File: src/rtl/psum_binarize_packer.sv
// Sums NUM_CHANNELS psum beats per pixel with saturation, thresholds each pixel
// into one activation bit and packs PACK_WIDTH bits (LSB = oldest) per output word.
module psum_binarize_packer #(
  parameter int PSUM_DATA_WIDTH = 12,
  parameter int ACC_WIDTH       = 20,
  parameter int NUM_CHANNELS    = 4,
  parameter int PACK_WIDTH      = 8,
  parameter logic signed [ACC_WIDTH-1:0] THRESHOLD = '0
) (
  input  logic                               clk,
  input  logic                               reset_n,
  input  logic                               in_valid,
  output logic                               in_ready,
  input  logic [PSUM_DATA_WIDTH-1:0]         in_psum,
  input  logic                               in_last,
  output logic                               out_valid,
  input  logic                               out_ready,
  output logic [PACK_WIDTH-1:0]              out_bits,
  output logic [$clog2(PACK_WIDTH+1)-1:0]    out_count,
  output logic                               out_last
);
  localparam int CNT_W = $clog2(PACK_WIDTH+1);
  localparam int CH_W  = (NUM_CHANNELS > 1) ? $clog2(NUM_CHANNELS) : 1;
  localparam int BIT_W = $clog2(PACK_WIDTH);
  localparam logic signed [ACC_WIDTH-1:0] ACC_MAX = {1'b0, {(ACC_WIDTH-1){1'b1}}};
  localparam logic signed [ACC_WIDTH-1:0] ACC_MIN = {1'b1, {(ACC_WIDTH-1){1'b0}}};

  typedef struct packed {
    logic                  vld;
    logic [PACK_WIDTH-1:0] bits;
    logic [CNT_W-1:0]      count;
    logic                  last;
  } out_word_t;

  out_word_t                   ow;
  logic signed [ACC_WIDTH-1:0] acc;
  logic [CH_W-1:0]             ch_cnt;
  logic [BIT_W-1:0]            bit_cnt;
  logic [PACK_WIDTH-1:0]       pack_reg;

  logic                        in_acc, pixel_beat, word_close, act_bit;
  logic [ACC_WIDTH:0]          sum_ext;
  logic signed [ACC_WIDTH-1:0] sum_sat;
  logic [PACK_WIDTH-1:0]       new_word;

  assign in_ready   = !ow.vld | out_ready;
  assign in_acc     = in_valid & in_ready;
  assign pixel_beat = (ch_cnt == CH_W'(NUM_CHANNELS-1));
  assign word_close = in_acc & pixel_beat & ((bit_cnt == BIT_W'(PACK_WIDTH-1)) | in_last);

  // One extra bit of headroom: overflow shows as a mismatch of the top two bits.
  assign sum_ext = {acc[ACC_WIDTH-1], acc}
                 + {{(ACC_WIDTH+1-PSUM_DATA_WIDTH){in_psum[PSUM_DATA_WIDTH-1]}}, in_psum};

  always_comb begin
    sum_sat = sum_ext[ACC_WIDTH-1:0];
    if (sum_ext[ACC_WIDTH] != sum_ext[ACC_WIDTH-1])
      sum_sat = sum_ext[ACC_WIDTH] ? ACC_MIN : ACC_MAX;
  end

  assign act_bit  = (sum_sat >= THRESHOLD);
  assign new_word = pack_reg | (PACK_WIDTH'(act_bit) << bit_cnt);

  always_ff @(posedge clk or negedge reset_n) begin
    if (!reset_n) begin
      acc      <= '0;
      ch_cnt   <= '0;
      bit_cnt  <= '0;
      pack_reg <= '0;
    end else if (in_acc) begin
      if (!pixel_beat) begin
        acc    <= sum_sat;
        ch_cnt <= ch_cnt + CH_W'(1);
      end else begin
        acc    <= '0;
        ch_cnt <= '0;
        if (word_close) begin
          pack_reg <= '0;
          bit_cnt  <= '0;
        end else begin
          pack_reg <= new_word;
          bit_cnt  <= bit_cnt + BIT_W'(1);
        end
      end
    end
  end

  // A closing word overrides the drop of out_valid so back-to-back words have no bubble.
  always_ff @(posedge clk or negedge reset_n) begin
    if (!reset_n) begin
      ow <= '0;
    end else if (word_close) begin
      ow.vld   <= 1'b1;
      ow.bits  <= new_word;
      ow.count <= CNT_W'(bit_cnt) + CNT_W'(1);
      ow.last  <= in_last;
    end else if (ow.vld && out_ready) begin
      ow.vld <= 1'b0;
    end
  end

  assign out_valid = ow.vld;
  assign out_bits  = ow.bits;
  assign out_count = ow.count;
  assign out_last  = ow.last;
endmodule

File: config.mk
export PLATFORM = ihp-sg13g2
export DESIGN_NAME = psum_binarize_packer
export DESIGN_NICKNAME = d
export VERILOG_FILES = /design/src/rtl/psum_binarize_packer.sv
export SDC_FILE = /design/constraint.sdc
export NUM_CORES = 1
export LEC_CHECK = 0
export BUFFER_PORTS_ARGS = -buffer_cell sg13g2_buf_2
export CAP_MARGIN = 20
export CORE_ASPECT_RATIO = 1.4
export CORE_MARGIN = 20
export CORE_UTILIZATION = 40
export DETAILED_ROUTE_END_ITERATION = 7
export PLACE_DENSITY_LB_ADDON = 0.1
export SLEW_MARGIN = 20
export SYNTH_ARGS = -nofsm -noshare
export SYNTH_HDL_FRONTEND = slang
export SYNTH_SLANG_ARGS = --single-unit
File: constraint.sdc
create_clock -name clk -period 2.3 [get_ports clk]
set_input_delay 0.23 -clock clk [delete_from_list [all_inputs] [get_ports clk]]
set_output_delay 0.23 -clock clk [all_outputs]
set_load 0.02 [all_outputs]
==> flow_summary_export.csv, run 1 <==
group,metric,value,unit
timing,setup_ws,0.251,ns
yosys,synth_top_area_frac,0.386,
placed_design,io_buffers,31,
global_routing,antenna_found_initial,0,
yosys,synthFlopType,"dfrbpq_1",
critical_path,r2r_slack,0.25,ns
power,p_sw_frac,0.318,
power,clkPwrFrac,0.139,
critical_path,setup.worst_path.start,"acc[1]",
yosys,syn-num-nets,433,
critical_path,path_cells,"a22oi_1 -> or4_1 -> a221oi_1 -> nor2_2 -> a21oi_2 -> o21ai_1 -> nor4_2 -> or4_1",
critical_path,crit_path_end,"acc[14]",
route,avgViaCountPerCell,6.50,
route,drc_errors,0,
timing,rsz0062_at_grt,"no",
timing,worst_slew_pin_slew,0.484,ns
power,p_sw,0.00114,W
timing,maxSlewHeadroom,0.807,
critical_path,r2r_start,"acc[1]",
critical_path,reg2reg_to,"acc[14]",
global_routing,track_usage,0.0621,
yosys,yosysUniqueCellTypes,38,
yosys,syn_area,0.00597,mm2
critical_path,ff2ff_path_depth,8,
cts,clockBufferDepth,2,
global_routing,grt_max_degree,9,
route,ant_nets,0,
cts,cts_hold_buf,0,
run_status,status,"finished, final reports clean",
power,max-vdd-ir-drop,3.10,mV
die,io_pins,32,
final_layout,fin_area,0.00625,mm2
power,power_leakage,530,nW
route,metal4_length,344,um
final_layout,diodes,0,
timing,final_max_slew_viol_count,0,
flow_run,maxCapViolations,0,
placed_design,place_worst_setup_slack,0.200,ns
timing,finClkSkew,0.00438,ns
final_layout,drive_gt1_frac,0.129,
timing,hold_viol_final,0,
power,seq_power_share,0.496,
min_path,min_path_type,"in -> async",
yosys,netlist.top_cell.by_area,"dfrbpq_1",
critical_path,worst_path_max_delay_cell,"a221oi_1",
cts,cts_root_buf,"buf_8",
yosys,syn-instance-count,416,
cts,numCtsBuffers,9,
die,rows,37,
timing,finalSetupTns,0,ns
yosys,ys_ff_latch,47,
timing,max_freq,0.488,GHz
critical_path,cp_data_required_time,2.36,ns
yosys,synth_most_common_cell,"dfrbpq_1",
route,drt_iter0_markers,166,
timing,fin_crit_sh,0.891,
cts,cts_max_level,3,
global_routing,grt_first_pass_wirelength,18400,um
timing,min_period,2.05,ns
cts,path_clk_slew,0.03,ns
die,start_util,0.416,
power,p_int,0.00245,W
die,die_x,143,um
placed_design,hpwl,8850,um
route,routed_wl,11500,um
critical_path,worst_path_largest_cell_delay,0.42,ns
cts,ctsResizeCount,0,
timing,holdWs,0.266,ns
yosys,yosysWarningCount,1,
yosys,yosys-top-cells-count,"47 x dfrbpq_1, 46 x nand2_1, 38 x a21oi_1, 38 x o21ai_1, 33 x nor2_1",
critical_path,crit_top_cell,"or4_1",
yosys,synth.avg_cell_area,14.3,um2
placed_design,place_area,0.00603,mm2
cts,clock-sinks,47,
timing,drv_fanout,0,
yosys,ys_seq_area_frac,0.386,
placed_design,gp_congestion,0.482,
die,chipHeight,185,um
power,p_comb_frac,0.366,
route,dr_wl_metal3,4740,um
cts,cts_setup_buffers,0,
cts,clock_latency,0.18,ns
route,drtPass1Iterations,4,
final_layout,fin_nets,466,
route,routed.top_layer,"Metal4",
cts,cts_tree,"built",
route,wirelength_metal2,6390,um
final_layout,area_growth,4.74,%
timing,setup_violations,0,
global_routing,grt_pass1_vias,2883,
die,die_area,0.0264,mm2
power,p_per_area,574,mW/mm2
final_layout,largest_reg_flops,20,
critical_path,cp-start-kind,"flip-flop",
die,core-area,0.0144,mm2
critical_path,critical_path.max_fanout,7,
critical_path,path_class,"reg -> reg",
route,post_drt_wl_per_cell,25.6,um
critical_path,arrival,2.11,ns
yosys,synth_area_leaders,"dfrbpq_1 39%, a21oi_1 5.8%, o21ai_1 5.8%",
die,tapCellCount,0,
route,num_vias,2912,
critical_path,endpoint_kind,"flip-flop",
global_routing,overflow,0,
worst max-delay path: cells and delay by family, from the launching register on:
kind             cells  cell delay, ns
AO/OA/AOI/OAI        4            1.01
flip-flops           1            0.23
AND/OR/NAND/NOR      4            0.70
cells by family after synthesis:
group | Yosys count | synth area share
AND/OR/NAND/NOR | 170 | 0.260
AO/OA/AOI/OAI | 103 | 0.174
buffers and inverters | 64 | 0.0951
flip-flops | 47 | 0.386
XOR/XNOR | 21 | 0.0511
multiplexers | 11 | 0.0337
power groups by stage:
stage          logic, W  registers [W]  clock network, W
6_report        0.00131        0.00178          0.000498
5_1_grt         0.00147        0.00182          0.000547
4_1_cts         0.00132        0.00178          0.000514
3_5_place_dp    0.00132        0.00179                 0
3_3_place_gp    0.00131        0.00179                 0
2_1_floorplan   0.00111        0.00175                 0
area by class of cell:
class	count	area [um2]
Fill cell	910	8110
Multi-Input combinational cell	305	3100
Sequential cell	47	2300
Timing Repair Buffer	58	481
Clock buffer	9	212
Inverter	28	152
Clock inverter	1	5.44
per-layer routing:
metal | up-vias | global-route usage
Metal5 | - | 0
Metal4 | 0 | 0.00261
Metal3 | 61 | 0.0923
Metal2 | 1331 | 0.161
Metal1 | 1520 | -
per-stage QoR:
stage | utilization | std cells | power, W
after floorplan | - | 416 | 0.00286
after global placement | 0.420 | 438 | 0.00310
after detailed placement | 0.420 | 438 | 0.00311
after CTS | 0.435 | 448 | 0.00362
after global routing | 0.435 | 448 | 0.00383
final | 0.435 | 448 | 0.00359
worst min path at each step:
stage | endpoint | slack (ns) | depth (start not counted)
after floorplan | pack_reg[7] | 0.26 | 2
after global placement | pack_reg[7] | 0.27 | 2
after detailed placement | pack_reg[7] | 0.27 | 2
after CTS | acc[17] | 0.26 | 1
after global routing | acc[16] | 0.26 | 1
final | acc[16] | 0.27 | 1
cells in the final DEF, fill, tap and decap left out, drive strengths merged:
master and count:
nand4 4, inv 29, xnor2 12, and2 12, a22oi 8, nor4 5
mux2 11, and4 2, nor3 10, nand3 19, nand2 47, or3 7
o21ai 38, or2 6, a21oi 40, nor2b 3, buf 67, nand2b 5
nand3b 7, a221oi 9, dfrbpq 47, a21o 8, and3 5, xor2 9
nor2 34, or4 4
(Power assumes the default switching activity.)
==> run 2, diff against run 1 <==
--- a/config.mk
+++ b/config.mk
@@ -5,6 +5,7 @@
 export SDC_FILE = /design/constraint.sdc
 export NUM_CORES = 1
 export LEC_CHECK = 0
+export ABC_AREA = 1
 export BUFFER_PORTS_ARGS = -buffer_cell sg13g2_buf_2
 export CAP_MARGIN = 20
 export CORE_ASPECT_RATIO = 1.4
==> run 2 against run 1 <==
Sequential share of layout area is 3.8 points higher. Worst setup slack improved by 0.030 ns. Global-route usage fell by 0.72 points. Synthesized area is 13% lower. Highest routed layer unchanged. Synthesized cell count down 11%. Cell area fell by 9.4%. Final cell count is 5.6% lower. Largest cell class unchanged. Die area fell by 9.5%. Clock-buffer cell count did not move. Sequential power decreased by 7%. Clock power decreased by 35%. Critical endpoint is now acc[1].
==> flow_summary_export.csv, run 2 <==
group,metric,value,unit
run_status,status,"finished, final reports clean",
global_routing,grt_first_pass_wirelength,14700,um
yosys,synth-simple-area-share,0.273,
min_path,min_path_type,"in -> reg",
yosys,synth_top_area_frac,0.441,
route,ant_nets,0,
yosys,syn-num-nets,389,
yosys,yosysWarningCount,1,
power,max-vdd-ir-drop,5.75,mV
critical_path,r2r_start,"acc[0]",
die,rows,35,
cts,numCtsBuffers,9,
final_layout,diodes,0,
critical_path,arrival,2.12,ns
route,routed_wl,8880,um
final_layout,largest_reg_flops,20,
power,p_int,0.00220,W
final_layout,fin_area,0.00566,mm2
critical_path,worst_path_max_delay_cell,"dfrbpq_1",
power,p_sw,0.00103,W
timing,fin_crit_sh,0.878,
yosys,synth_xor_area_frac,0.0862,
final_layout,final_cell_mix,"77 x nand2_1, 59 x o21ai_1, 47 x dfrbpq_1, 42 x inv_1, 35 x buf_2",
critical_path,ff2ff_path_depth,25,
die,die_area,0.0239,mm2
global_routing,grt_pass1_vias,2454,
cts,path_clk_slew,0.05,ns
timing,min_period,2.02,ns
power,clkPwrFrac,0.101,
critical_path,setup.worst_path.start,"acc[0]",
final_layout,final_common_cell,"nand2_1",
yosys,ys_seq_area_frac,0.441,
critical_path,critical_path.max_fanout,8,
critical_path,path_class,"reg -> reg",
cts,cts_tree,"built",
timing,maxSlewHeadroom,0.866,
timing,final_max_slew_viol_count,0,
yosys,synth-compound-area-share,0.115,
critical_path,reg2reg_to,"acc[1]",
placed_design,gp_congestion,0.482,
die,chipHeight,175,um
placed_design,hpwl,7050,um
yosys,synth_area_leaders,"dfrbpq_1 44%, nand2_1 11%, o21ai_1 10%",
critical_path,cp_data_required_time,2.40,ns
critical_path,worst_path_largest_cell_delay,0.22,ns
route,avgViaCountPerCell,5.69,
timing,finClkSkew,0.00567,ns
yosys,ys_ff_latch,47,
die,tapCellCount,0,
global_routing,grt_max_degree,9,
cts,cts_root_buf,"buf_4",
route,post_drt_wl_per_cell,21.0,um
yosys,syn_area,0.00522,mm2
cts,clock-sinks,47,
die,io_pins,32,
placed_design,place_area,0.00552,mm2
timing,max_freq,0.495,GHz
timing,finalSetupTns,0,ns
power,p_per_area,570,mW/mm2
min_path,whs_endpoint,"out_last",
placed_design,io_buffers,31,
route,num_vias,2407,
critical_path,r2r_slack,0.28,ns
cts,cts_setup_buffers,0,
die,start_util,0.411,
die,die_x,137,um
yosys,synth.avg_cell_area,14.0,um2
power,p_sw_frac,0.320,
power,p_comb_frac,0.390,
die,core-area,0.0127,mm2
flow_run,maxCapViolations,0,
critical_path,cp-start-kind,"flip-flop",
global_routing,overflow,0,
critical_path,endpoint_kind,"flip-flop",
power,seq_power_share,0.509,
final_layout,area_growth,8.52,%
route,drc_errors,0,
yosys,yosysUniqueCellTypes,24,
timing,drv_fanout,0,
final_layout,fin_nets,441,
timing,rsz0062_at_grt,"no",
min_path,hp-start,"in_last",
power,power_leakage,454,nW
cts,clock_latency,0.23,ns
route,drt_iter0_markers,124,
critical_path,crit_top_cell,"nand2_2",
timing,setup_violations,0,
cts,clockBufferDepth,2,
route,drtPass1Iterations,4,
yosys,muxShareOfSynthArea,0.0139,
yosys,synthFlopType,"dfrbpq_1",
final_layout,fill_cells,828,
yosys,yosys-top-cells-count,"77 x nand2_1, 59 x o21ai_1, 47 x dfrbpq_1, 41 x inv_1, 20 x nand3_1",
cts,cts_max_level,3,
global_routing,antenna_found_initial,0,
timing,hold_viol_final,0,
yosys,syn-instance-count,372,
global_routing,track_usage,0.0549,
yosys,synth_most_common_cell,"nand2_1",
yosys,netlist.top_cell.by_area,"dfrbpq_1",
final_layout,drive_gt1_frac,0.163,
timing,worst_slew_pin_slew,0.335,ns
min_path,min_path_cells,2,
yosys,synth_comb_area_leader,"simple AND/OR/NAND/NOR gates",
-- run 2: repair_timing --
action                     4_1_cts  5_1_grt
hold buffers                     0        0
setup endpoints to repair        0        5
resized for setup                0        3
-- run 2: logic make-up after synthesis --
family	after synthesis
xor+xnor	31
flops	47
mux	4
buf+inv	54
compound gates	66
simple gates	170
-- run 2: through the flow --
stage          hold WS [ns]   util  cells  setup slack (ns)  power, W
5_1_grt               0.175  0.446    423            0.0117   0.00347
2_1_floorplan         0.262      -    372             0.520   0.00264
3_5_place_dp          0.279  0.435    413             0.169   0.00292
6_report              0.198  0.446    423             0.282   0.00323
4_1_cts               0.186  0.446    423             0.225   0.00326
3_3_place_gp          0.277  0.435    413             0.223   0.00292
-- run 2: power by group through the flow --
| stage | clock [W] | combinational (W) | sequential, W |
|---|---|---|---|
| after floorplan | 0 | 0.000958 | 0.00168 |
| after global placement | 0 | 0.00126 | 0.00166 |
| after detailed placement | 0 | 0.00126 | 0.00166 |
| after CTS | 0.000341 | 0.00127 | 0.00165 |
| after global routing | 0.000372 | 0.00142 | 0.00167 |
| final | 0.000326 | 0.00126 | 0.00165 |
-- run 2: per-layer routing --
layer / vias to the layer above / track usage / wire length (um)
Metal2: 1069 / 0.149 / 5200
Metal3: 23 / 0.0773 / 3520
Metal1: 1315 / - / -
Metal4: 0 / 0 / 152
Metal5: - / 0 / 0
-- run 2: layout make-up --
class	instances	area, um2	share of cell area
multi-input combinational	271	2540	0.449
sequential	47	2300	0.406
timing repair buffer	53	448	0.0791
inverter	42	234	0.0413
clock buffer	9	131	0.0231
clock inverter	1	5.44	0.000961
-- run 2: critical path: cells and delay by family, from the launching register on --
kind | cells | cell delay (ns)
buf+inv | 1 | 0.15
simple gates | 21 | 1.28
flops | 1 | 0.22
compound gates | 3 | 0.24
-- run 2: how the worst max path moves through the flow --
stage | to | slack (ns) | cells after the start
finish | acc[1] | 0.28 | 25
global route | acc[5] | 0.01 | 25
CTS | acc[1] | 0.22 | 25
detailed placement | acc[1] | 0.17 | 26
global placement | acc[0] | 0.22 | 26
floorplan | acc[16] | 0.52 | 26
